File: src/rtl/multi_db_counter_amisha.sv
// Purpose : N_CH-channel button debouncer with raw/debounced edge event counters.
// Latency : 2-flop sync + 1 edge flop; debounced level after DB_N stable sample ticks; counts visible 1 cycle after edge.
// Backpressure: none, free-running; every qualifying edge is counted in the cycle it occurs.
//
// Ports:
//   clk_amisha        clock, rising edge
//   reset_amisha      asynchronous active-high reset
//   btn_amisha        raw asynchronous buttons, one bit per channel
//   clr_amisha        per-channel synchronous clear of counters and overflow flag
//   sel_amisha        channel routed to disp_amisha (out-of-range selects channel 0)
//   edge_mode_amisha  00 rising, 01 falling, 10 both, 11 none
//   sat_amisha        1 saturate counters, 0 wrap
//   db_level_amisha   debounced level per channel
//   db_tick_amisha    one-cycle pulse the cycle after a debounced level rises
//   disp_amisha       {raw_cnt[sel], db_cnt[sel]}
//   ovf_amisha        sticky per-channel overflow flag
module multi_db_counter_amisha #(
    parameter int N_CH     = 4,
    parameter int CW       = 8,
    parameter int SAMP_DIV = 500000,
    parameter int DB_N     = 3,
    localparam int SELW    = (N_CH > 1) ? $clog2(N_CH) : 1
) (
    input  logic              clk_amisha,
    input  logic              reset_amisha,
    input  logic [N_CH-1:0]   btn_amisha,
    input  logic [N_CH-1:0]   clr_amisha,
    input  logic [SELW-1:0]   sel_amisha,
    input  logic [1:0]        edge_mode_amisha,
    input  logic              sat_amisha,
    output logic [N_CH-1:0]   db_level_amisha,
    output logic [N_CH-1:0]   db_tick_amisha,
    output logic [2*CW-1:0]   disp_amisha,
    output logic [N_CH-1:0]   ovf_amisha
);

    localparam int PW = $clog2(SAMP_DIV);
    localparam int KW = (DB_N > 1) ? $clog2(DB_N) : 1;
    localparam logic [PW-1:0] PRESC_MAX = PW'(SAMP_DIV - 1);
    localparam logic [KW-1:0] K_MAX     = KW'(DB_N - 1);

    typedef enum logic {ST_STABLE, ST_CHANGING} db_state_t;

    logic [N_CH-1:0] sync_m, sync_s, sync_s_d;
    logic [PW-1:0]   presc_q;
    logic            samp_tick;

    db_state_t       state_q [N_CH];
    db_state_t       state_d [N_CH];
    logic [KW-1:0]   k_q     [N_CH];
    logic [KW-1:0]   k_d     [N_CH];
    logic [N_CH-1:0] lvl_q, lvl_d, lvl_dly;

    logic [CW-1:0]   raw_cnt [N_CH];
    logic [CW-1:0]   db_cnt  [N_CH];
    logic [N_CH-1:0] raw_ev, db_ev;

    function automatic logic edge_qual(input logic [1:0] mode, input logic rise, input logic fall);
        case (mode)
            2'b00:   return rise;
            2'b01:   return fall;
            2'b10:   return rise | fall;
            default: return 1'b0;
        endcase
    endfunction

    // Synchronizer, edge-detect delay and shared sample prescaler.
    always_ff @(posedge clk_amisha or posedge reset_amisha) begin
        if (reset_amisha) begin
            sync_m   <= '0;
            sync_s   <= '0;
            sync_s_d <= '0;
            presc_q  <= '0;
        end else begin
            sync_m   <= btn_amisha;
            sync_s   <= sync_m;
            sync_s_d <= sync_s;
            presc_q  <= (presc_q == PRESC_MAX) ? '0 : presc_q + PW'(1);
        end
    end

    assign samp_tick = (presc_q == PRESC_MAX);

    // Debounce FSM state registers.
    always_ff @(posedge clk_amisha or posedge reset_amisha) begin
        if (reset_amisha) begin
            for (int i = 0; i < N_CH; i++) begin
                state_q[i] <= ST_STABLE;
                k_q[i]     <= '0;
            end
            lvl_q          <= '0;
            lvl_dly        <= '0;
            db_tick_amisha <= '0;
        end else begin
            for (int i = 0; i < N_CH; i++) begin
                state_q[i] <= state_d[i];
                k_q[i]     <= k_d[i];
            end
            lvl_q          <= lvl_d;
            lvl_dly        <= lvl_q;
            db_tick_amisha <= lvl_q & ~lvl_dly;
        end
    end

    // Next-state logic. Any tick that sees the input back at the current
    // level returns to STABLE with k=0, which is how a bounce restarts the count.
    always_comb begin
        lvl_d = lvl_q;
        for (int i = 0; i < N_CH; i++) begin
            logic [KW-1:0] k_cur;
            state_d[i] = state_q[i];
            k_d[i]     = k_q[i];
            k_cur      = (state_q[i] == ST_CHANGING) ? k_q[i] : '0;
            if (samp_tick) begin
                if (sync_s[i] == lvl_q[i]) begin
                    state_d[i] = ST_STABLE;
                    k_d[i]     = '0;
                end else if (k_cur == K_MAX) begin
                    lvl_d[i]   = ~lvl_q[i];
                    state_d[i] = ST_STABLE;
                    k_d[i]     = '0;
                end else begin
                    state_d[i] = ST_CHANGING;
                    k_d[i]     = k_cur + KW'(1);
                end
            end
        end
    end

    assign db_level_amisha = lvl_q;

    always_comb begin
        raw_ev = '0;
        db_ev  = '0;
        for (int i = 0; i < N_CH; i++) begin
            raw_ev[i] = edge_qual(edge_mode_amisha, sync_s[i] & ~sync_s_d[i], ~sync_s[i] & sync_s_d[i]);
            db_ev[i]  = edge_qual(edge_mode_amisha, lvl_q[i] & ~lvl_dly[i], ~lvl_q[i] & lvl_dly[i]);
        end
    end

    // Event counters; clear wins over a coincident edge.
    always_ff @(posedge clk_amisha or posedge reset_amisha) begin
        if (reset_amisha) begin
            for (int i = 0; i < N_CH; i++) begin
                raw_cnt[i] <= '0;
                db_cnt[i]  <= '0;
            end
            ovf_amisha <= '0;
        end else begin
            for (int i = 0; i < N_CH; i++) begin
                if (clr_amisha[i]) begin
                    raw_cnt[i]    <= '0;
                    db_cnt[i]     <= '0;
                    ovf_amisha[i] <= 1'b0;
                end else begin
                    if (raw_ev[i]) begin
                        if (&raw_cnt[i]) begin
                            ovf_amisha[i] <= 1'b1;
                            if (!sat_amisha) raw_cnt[i] <= '0;
                        end else begin
                            raw_cnt[i] <= raw_cnt[i] + CW'(1);
                        end
                    end
                    if (db_ev[i]) begin
                        if (&db_cnt[i]) begin
                            ovf_amisha[i] <= 1'b1;
                            if (!sat_amisha) db_cnt[i] <= '0;
                        end else begin
                            db_cnt[i] <= db_cnt[i] + CW'(1);
                        end
                    end
                end
            end
        end
    end

    // Display mux; unmatched select values fall back to channel 0.
    always_comb begin
        disp_amisha = {raw_cnt[0], db_cnt[0]};
        for (int i = 1; i < N_CH; i++) begin
            if (32'(sel_amisha) == 32'(i)) disp_amisha = {raw_cnt[i], db_cnt[i]};
        end
    end

endmodule

File: config.mk
export PLATFORM = asap7
export DESIGN_NAME = multi_db_counter_amisha
export DESIGN_NICKNAME = d
export VERILOG_FILES = /design/src/rtl/multi_db_counter_amisha.sv
export SDC_FILE = /design/constraint.sdc
export NUM_CORES = 1
export LEC_CHECK = 0
export BUFFER_PORTS_ARGS = -buffer_cell BUFx2_ASAP7_75t_R
export CAP_MARGIN = 0
export CORE_MARGIN = 1
export CORE_UTILIZATION = 55
export CORNER = BC
export CTS_CLUSTER_SIZE = 8
export DETAILED_ROUTE_END_ITERATION = 10
export GPL_TIMING_DRIVEN = 0
export PLACE_DENSITY_LB_ADDON = 0.12
export SYNTH_ARGS = -nofsm -noshare
export SYNTH_HDL_FRONTEND = slang
export SYNTH_SLANG_ARGS = --single-unit
File: constraint.sdc
# times in ps, capacitances in fF
create_clock -name clk_amisha -period 360 [get_ports clk_amisha]
set_clock_uncertainty 5 [all_clocks]
set_input_delay 72 -clock clk_amisha [delete_from_list [all_inputs] [get_ports clk_amisha]]
set_output_delay 72 -clock clk_amisha [all_outputs]
set_load 2 [all_outputs]
======== Word level (Yosys, flattened, before mapping) ========
Cells that the tools add are included.
cells by class
  add/subtract/negate cells ............... 13
  equal/unequal tests ..................... 22
  multiplexer cells ....................... 77
  bitwise logic cells ..................... 46
  reductions and logical operators ........ 29
operator list
  cell                                            number
  2-to-1 mux 8 bit                                25
  adder 8 x 1 -> 8 bit (second input constant)    8
  AND reduction 8 bit                             8
  2-to-1 mux 16 bit                               3
  2-to-1 mux 1 bit                                28
  2-to-1 mux 2 bit                                12
  inequality test 3 bit (second input constant)   8
  case mux 1 bit (3 select lines)                 8
  inverter 1 bit                                  20
  adder 19 x 1 -> 19 bit (second input constant)  1
  == test 19 bit (second input constant)          1
  2-to-1 mux 19 bit                               1
  bitwise AND 1 bit                               16
  AND reduction 2 bit                             8
  nonzero test 2 bit                              8
  == test 2 bit (second input constant)           7
  AND reduction 3 bit                             4
  adder 2 x 1 -> 2 bit (second input constant)    4
  OR 1 bit                                        8
  bitwise AND 4 bit                               1
  == test 1 bit                                   4
  == test 2 x 1 -> 1 bit (second input constant)  2
  inverter 4 bit                                  1
  logical NOT 2 bit                               1
storage, ports and cells
  register bits after elaboration ......... 123
  input bits .............................. 15
  output and inout bits ................... 28
  logic and storage cells ................. 214

======== Depth between registers and ports, before layout ========
Gate-level depths: netlist of the first run.
  depth after elaboration ................. 8
  gate-level depth with buffers ........... 7
  mapped depth without buffers ............ 5

======== Worst setup path before layout of the first run ========
Ideal clock, no wire load.
  path type ............................... input port to output port
  from .................................... input port sel_amisha[1]
  to ...................................... output port disp_amisha[13]
  arrival ................................. 176.6 ps
  data required time ...................... 283.0 ps
  slack ................................... 106.4 ps
  stages on the path ...................... 5
  path buffers ............................ 2
  cells stage by stage .................... BUFx2 -> BUFx2 -> NAND2x1 -> OA211x2 -> AO21x1
between the ends
  cells in the longest elaborated chain, start to end .. 4
  elaborated cells on any way between the ends .. 6
  classes of those cells .................. eq/ne (3); mux (3)
ends and longest elaborated chain
  item                            line  text
  start, declared                 28    input logic [SELW-1:0] sel_amisha,
  == test 2 x 1 -> 1 bit          181   if (32'(sel_amisha) == 32'(i)) disp_amisha = {raw_cnt[i], db_cnt[i]};
  2-to-1 mux 16 bit (2 in a row)  181
  2-to-1 mux 16 bit (*)           181
  end, declared                   33    output logic [2*CW-1:0] disp_amisha,
Mark *: on every way between the ends. The rest lies on a longest branch, timed or not.

======== Final worst setup path of the first run ========
  from .................................... input port sel_amisha[1]
  to ...................................... output port disp_amisha[6]
Same word-level chain as after synthesis.

==> results of run 1 <==
layer usage:
metal,part of all wire,global-route usage
M2,0.37,0.235
M3,0.52,0.211
M4,0.087,0.0222
M5,0.019,0.0259
M6,0,0
M7,0,0
layout by cell type (no fill, tap or decap), drive strengths merged, types with 11 or more instances in the layout:
cell type / instances
TIEHI: 123
AO21: 62
OR4: 19
AND3: 50
OA21: 20
AND2: 21
OR3: 46
NAND2: 31
XNOR2: 17
XOR2: 12
OAI21: 40
OR5: 19
OA211: 39
INV: 109
DFFASRHQN: 123
NOR2: 44
OR2: 11
BUF: 85
sequential cells by signal, summed over array words and instances, names as in the netlist:
name             cells
sync_m               4
ovf_amisha           4
db_level_amisha      4
k_q                  8
state_q              4
presc_q             19
raw_cnt             32
sync_s               4
sync_s_d             4
db_cnt              32
db_tick_amisha       4
lvl_dly              4
logic make-up after synthesis:
family                 synth area share
AO/OA/AOI/OAI                     0.188
XOR/XNOR                         0.0466
buffers and inverters            0.0613
flip-flops                        0.467
other                          0.000438
AND/OR/NAND/NOR                   0.236
power breakdown:
| group | switching [uW] | internal [uW] | total (uW) |
|---|---|---|---|
| clock network | 223 | 327 | 550 |
| logic | 60.4 | 32.9 | 93.3 |
| registers | 6.15 | 304 | 310 |
| total | 290 | 664 | 954 |
worst max-delay path: stages:
cell and delay, ps:
BUFx2 21, BUFx2 33, NAND2x1 9, OA211x2 27
AO21x1 17, BUFx2 16
area by class of cell:
class	instances	area, um2
Clock buffer	22	4.10
Tap cell	98	2.86
Multi-Input combinational cell	459	47.0
Sequential cell	123	46.6
Buffer	22	1.75
Fill cell	944	60.8
Inverter	100	4.40
Clock inverter	9	0.773
Timing Repair Buffer	41	3.48
Tie cell	123	5.38
worst min-delay path by stage:
stage | slack (ps) | endpoint | cells after the start
finish | 3 | sync_m[1]$_DFF_PP0_ | 1
global route | 0.02 | sync_m[1]$_DFF_PP0_ | 1
CTS | 2 | sync_m[1]$_DFF_PP0_ | 1
detailed placement | 27 | sync_s[1]$_DFF_PP0_ | 1
global placement | 26 | sync_s[1]$_DFF_PP0_ | 1
floorplan | 26 | sync_s[0]$_DFF_PP0_ | 1
per-stage QoR:
| stage | cells | hold slack, ps | TNS (ps) |
|---|---|---|---|
| 2_1_floorplan | 827 | 25.8 | 0 |
| 3_3_place_gp | 964 | 25.9 | -956 |
| 3_5_place_dp | 966 | 26.5 | 0 |
| 4_1_cts | 997 | 1.95 | 0 |
| 5_1_grt | 997 | 0.0234 | 0 |
| 6_report | 997 | 3.28 | 0 |
==> key figures, run 1 <==
Drt
  – M4 wire length: 170 um
  – Routed wire length per instance: 1.96 um
  – Drt total wl: 1960 um
  – WL M3: 1020 um
  – DRC viols: 0
  – Vias per cell: 7.19
  – WL M2: 731 um
  – DRT antenna net count: 0
  – Via count: 7164
  – Initial DRC Count: 224
  – Drt first pass iters: 4

STA
  – Max Fclk: 3.61 GHz
  – Final setup viols: 0
  – RSZ-0062 raised after global routing: false
  – Max-slew violations: 0
  – Final Hold Vio Count: 0
  – Fin crit period: 277 ps
  – Final period util: 0.769
  – Slew @ Worst Pin: 106 ps
  – Setup ws final: 83.2 ps
  – Worst slew margin: 0.668

Global routing
  – First-pass GRT wire length: 3170 um
  – Vias in the first global route: 6532
  – Total global-route track usage: 0.101
  – GRT overflow: 0
  – Largest net degree at the start of global routing: 63

Clock tree
  – Hold_buf cts: 0
  – CTS buffer count: 17
  – Root buf cell: BUFx4
  – Max H-tree Level: 4
  – Clk sinks: 123
  – Clock slew at reported path FFs: 12 ps
  – CTS resizes: 0
  – CTS max path bufs: 2
  – Setup Fix Bufs, Post-CTS: 0
  – TritonCTS clock tree: built
  – Clk Latency, worst-skew pair: 62 ps

Die
  – Die Height: 15.5 um
  – Die area: 239 um2
  – Core area: 177 um2
  – I/O Pins: 43
  – Die width: 15.5 um
  – Initial Util: 0.563
  – Std cell rows: 49

Hold path
  – Worst min-delay path class: input pin to register
  – Worst hold start: btn_amisha[1]

Synth
  – Post-synth top cells: DFFASRHQNx1 (123), INVx1 (100), AO21x1 (62), AND3x1 (50), OR3x1 (45)
  – Ys async rst share: 1.00
  – Seq cells post-synth: 123
  – Synth top area cells: DFFASRHQNx1 (47%), AO21x1 (5.4%), OAI21x1 (4.7%), OA211x2 (4.6%), AND3x1 (4.4%)
  – Mapped Area: 99.8 um2
  – Synth top area share: 0.467
  – Distinct cells, synth: 29
  – Post-Synthesis Cells: 705
  – Sequential share of the synthesized area: 0.467
  – Ys Warns: 1
  – Yosys top cell by area: DFFASRHQNx1
  – Most common cell in the netlist: DFFASRHQNx1
  – Syn avg cell area: 0.142 um2
  – Synth Flop Type: DFFASRHQNx1

Pwr
  – Total Power: 954 uW
  – Peak VDD IR: 4280 uV
  – Leak: 0.0579 uW
  – PD cells: 8190 nW/um2

Place
  – I/O Buffers: 39
  – HPWL Detailed: 1500 um
  – RePlAce Congestion: 0.602
  – Placed standard-cell area: 112 um2
  – Worst slack, placed: 83.3 ps

Finish
  – Synthesis-to-layout area growth: 16.6%
  – Post-route core utilization: 0.657
  – Share of layout cells above drive strength 1: 0.245
  – Final instance area: 116 um2
  – Diodes inserted: 0
  – Nets: 902

Setup path
  – Max FO, Critical Path: 10
  – R2r endpoint: k_q[5]$_DFFE_PP0P_
  – R2R Path Start: presc_q[0]$_DFF_PP0_
  – WS Path Type: input pin to primary output
  – Reg2reg setup slack: 95 ps
  – Critical Path RT: 283 ps
  – Startpoint types: input pin
  – CP Capture Type: primary output
  – Crit path to: disp_amisha[6]
  – Worst Reg2Reg Path Length in Cells: 7
  – Setup crit start: sel_amisha[1]
  – Worst Path Arrival: 200 ps

Run status
  – Status: complete, no violations

Job
  – Max cap viols: 0
(Power assumes the default switching activity.)
==> inputs of run 2 (changes only) <==
ABC_AREA = 1   (was not set)
clock period = 280 ps   (was 360 ps; I/O delays follow)
==> run 2 against run 1 <==
Clock-buffer cell count shrank 3. Critical path depth grew 2. Routed wire length grew 9.4%. Worst setup slack lost 73 ps. Total power grew 36%. Hold slack lost 0.12 ps. Highest routed layer unchanged. Core utilization shrank 1.2 points. Largest power group unchanged.
==> key figures, run 2 <==
Synth
  – Distinct cells, synth: 28 (was 29)
  – Post-synth top cells: NAND2x1 (178), INVx1 (130), DFFASRHQNx1 (123), NOR2x1 (103), OAI21x1 (72) (was DFFASRHQNx1 (123), INVx1 (100), AO21x1 (62), AND3x1 (50), OR3x1 (45))
  – Synth top area cells: DFFASRHQNx1 (39%), NAND2x1 (13%), NOR2x1 (7.5%), OAI21x1 (7.0%), XOR2x2 (5.9%) (was DFFASRHQNx1 (47%), AO21x1 (5.4%), OAI21x1 (4.7%), OA211x2 (4.6%), AND3x1 (4.4%))
  – Seq cells post-synth: 123 (unchanged)
  – Most common cell in the netlist: NAND2x1 (was DFFASRHQNx1)
  – Sequential share of the synthesized area: 0.387 (was 0.467)
  – Syn avg cell area: 0.133 um2 (was 0.142 um2)
  – Synth Flop Type: DFFASRHQNx1 (unchanged)
  – Ys Warns: 1 (unchanged)
  – Yosys top cell by area: DFFASRHQNx1 (unchanged)
  – Synth top area share: 0.387 (was 0.467)
  – Mapped Area: 120 um2 (was 99.8 um2)
  – Post-Synthesis Cells: 903 (was 705)
  – Ys async rst share: 1.00 (unchanged)

Clock tree
  – CTS max path bufs: 2 (unchanged)
  – Root buf cell: BUFx4 (unchanged)
  – Clk Latency, worst-skew pair: 63 ps (was 62 ps)
  – Clk sinks: 123 (unchanged)
  – Max H-tree Level: 4 (unchanged)
  – CTS buffer count: 17 (unchanged)
  – TritonCTS clock tree: built (unchanged)
  – Clock slew at reported path FFs: 12 ps (about the same)

Place
  – RePlAce Congestion: 0.597 (was 0.602)
  – HPWL Detailed: 1660 um (was 1500 um)
  – I/O Buffers: 34 (was 39)
  – Placed Cells: 1169 (was 966)

Die
  – Initial Util: 0.560 (was 0.563)
  – Die Height: 16.8 um (was 15.5 um)
  – Die width: 16.8 um (was 15.5 um)
  – Die area: 282 um2 (was 239 um2)
  – I/O Pins: 43 (unchanged)
  – Std cell rows: 54 (was 49)
  – Core area: 215 um2 (was 177 um2)

Finish
  – Nets: 1105 (was 902)
  – Most common cell after layout, fill and taps aside: NAND2x1
  – Layout Cells excl Fill: 1211 (was 997)
  – Most frequent cells in the layout: NAND2x1 (178), INVx1 (127), DFFASRHQNx1 (123), TIEHIx1 (123), NOR2x1 (101) (was DFFASRHQNx1 (123), TIEHIx1 (123), INVx1 (99))
  – Diodes inserted: 0 (unchanged)
  – Area occupied by multi-input gates: 65.7 um2 (was 47.0 um2)
  – Biggest regs: db_cnt: 32 flops, raw_cnt: 32 flops, presc_q: 19 flops (unchanged)
  – Fill count: 1178 (was 944)
  – FF/Latch Area: 46.6 um2 (unchanged)
  – Synthesis-to-layout area growth: 15.1% (was 16.6%)
  – Share of layout cells above drive strength 1: 0.180 (was 0.245)

Setup path
  – Critical Path RT: 219 ps (was 283 ps)
  – Crit-path leading delay family: buffers and inverters (unchanged)
  – Max FO, Critical Path: 10 (unchanged)
  – CP Buf/Inv Count: 4 (was 3)
  – Largest stage delay, worst path: 26 ps (was 33 ps)
  – WS Path Type: input pin to primary output (unchanged)
  – Top cell by count, worst path: BUFx2 (unchanged)
  – CP Capture Type: primary output (unchanged)
  – CP Cell Sequence: BUFx2 -> INVx2 -> NOR2x1 -> NOR2x2 -> BUFx3 -> NAND2x1 -> AO32x1 -> BUFx2 (was BUFx2 -> BUFx2 -> NAND2x1 -> OA211x2 -> AO21x1 -> BUFx2)
  – Startpoint types: input pin (unchanged)
  – Critical-path top delay cell: BUFx3 (was BUFx2)
  – Worst Path Arrival: 209 ps (was 200 ps)

Global routing
  – GRT Max-Usage Layer: M2 (unchanged)
  – Total global-route track usage: 0.0967 (was 0.101)
  – GR Util M3: 0.202 (was 0.211)
  – GR Util M4: 0.0220 (was 0.0222)
  – First-pass GRT wire length: 3520 um (was 3170 um)
  – Largest net degree at the start of global routing: 49 (was 63)
  – M2 Track Usage GR: 0.226 (was 0.235)
  – Vias in the first global route: 7424 (was 6532)
  – GRT overflow: 0 (unchanged)

STA
  – Final setup viols: 0 (unchanged)
  – Worst slew margin: 0.713 (was 0.668)
  – Hold_ws: 3.16 ps (was 3.28 ps)
  – Fin crit period: 270 ps
  – Final Hold Vio Count: 0 (unchanged)
  – Slew @ Worst Pin: 91.8 ps (was 106 ps)
  – Final period util: 0.964
  – Max Fclk: 3.70 GHz
  – RSZ-0062 raised after global routing: false (unchanged)
  – Max-slew violations: 0 (unchanged)

Drt
  – WL M2: 849 um (was 731 um)
  – Drt first pass iters: 4 (unchanged)
  – WL M3: 1100 um (was 1020 um)
  – DRT antenna net count: 0 (unchanged)
  – M4 wire length: 155 um (was 170 um)
  – Drt total wl: 2140 um (was 1960 um)
  – Initial DRC Count: 113 (was 224)
  – DRC viols: 0 (unchanged)
  – Via count: 7909 (was 7164)
  – Routed wire length per instance: 1.77 um (was 1.96 um)
  – Vias per cell: 6.53 (was 7.19)

Pwr
  – Leak: 0.0676 uW (was 0.0579 uW)
  – Peak VDD IR: 4980 uV (was 4280 uV)
  – PD cells: 9330 nW/um2 (was 8190 nW/um2)

Hold path
  – Worst min-delay path class: input pin to register (unchanged)

Job
  – Max cap viols: 0 (unchanged)

Run status
  – Status: complete, no violations (unchanged)
==> run 2: changes by cell type after synthesis, moves of 30 or more <==
cell	before	now
NAND2x1	31	178
NOR2x1	44	103
AOI21x1	9	54
OA211x2	39	0
OR3x1	45	10
AND3x1	50	16
AO21x1	62	28
NAND3x1	1	35
OAI21x1	40	72
XOR2x2	12	44
INVx1	100	130
==> run 2: logic make-up (layout without fill, tap and decap cells) <==
group	count (synthesis)	after routing	synth area share
AOI/OAI and AO/OA	179	179	0.168
xor gates and xnor gates	45	45	0.0599
buffers and inverters	163	241	0.0684
DFF	123	123	0.387
other	1	123	0.000363
and+or+nand+nor	392	392	0.316
==> run 2: path summary, 6_finish.rpt <==
path	start	to	slack, ps	cells after the start
max reg2reg	raw_cnt[16]$_DFFE_PP0P_	raw_cnt[21]$_DFFE_PP0P_	52	9
max in group asynchronous	reset_amisha	raw_cnt[15]$_DFFE_PP0P_	165	5
min in group asynchronous	reset_amisha	presc_q[10]$_DFF_PP0_	10	3
max	sel_amisha[1]	disp_amisha[12]	10	8
min reg2reg	sync_m[3]$_DFF_PP0_	sync_s[3]$_DFF_PP0_	26	1
min	clr_amisha[0]	db_cnt[25]$_DFFE_PP0P_	3	2
==> run 2: layout make-up <==
| cell class | count | area share |
|---|---|---|
| clock buffers | 19 | 0.0265 |
| repair buffers | 46 | 0.0279 |
| flip-flops and latches | 123 | 0.336 |
| tie cells | 123 | 0.0388 |
| plain buffers | 32 | 0.0180 |
| inverters | 131 | 0.0420 |
| clock inverters | 13 | 0.0139 |
| well taps | 108 | 0.0227 |
| multi-input cells | 616 | 0.474 |
==> run 2: metrics by stage <==
step	power [uW]	utilization	cell area, um2	TNS (ps)	worst slack (ps)
global route	1330	0.645	139	0	4.64
detailed placement	572	0.615	132	-157	-16.8
finish	1290	0.645	139	0	9.98
global placement	567	0.611	131	-159	-17.3
floorplan	542	-	126	0	15.9
CTS	1300	0.644	138	0	1.23
==> run 2: worst register-to-register path, stage delays in order (launching register included) <==
cell	delay, ps
DFFASRHQNx1	38
BUFx2	22
NOR2x1	20
NAND2x1	25
NOR2x1	19
NAND2x1	18
NAND2x1	19
INVx1	20
NAND2x1	14
OAI21x1	12
==> run 2: power breakdown <==
group / internal, uW / leakage (uW) / switching (uW)
logic: 53.1 / 0.0505 / 113
registers: 394 / 0.0126 / 6.84
clock network: 400 / 0.00450 / 327
==> run 2: layer usage <==
| metal | part of all wire | vias to the layer above |
|---|---|---|
| M1 | - | 3110 |
| M7 | 0 | - |
| M3 | 0.51 | 291 |
| M4 | 0.072 | 37 |
| M2 | 0.40 | 4471 |
| M5 | 0.017 | 0 |
| M6 | 0 | 0 |
==> run 2: repair_timing <==
item	CTS	global route
hold buffers	9	0
gates cloned	0	0
setup buffers	0	1
resized for setup	3	2
endpoints found under the hold margin	9	0
pin swaps	0	1
endpoints found under the setup margin	10	10
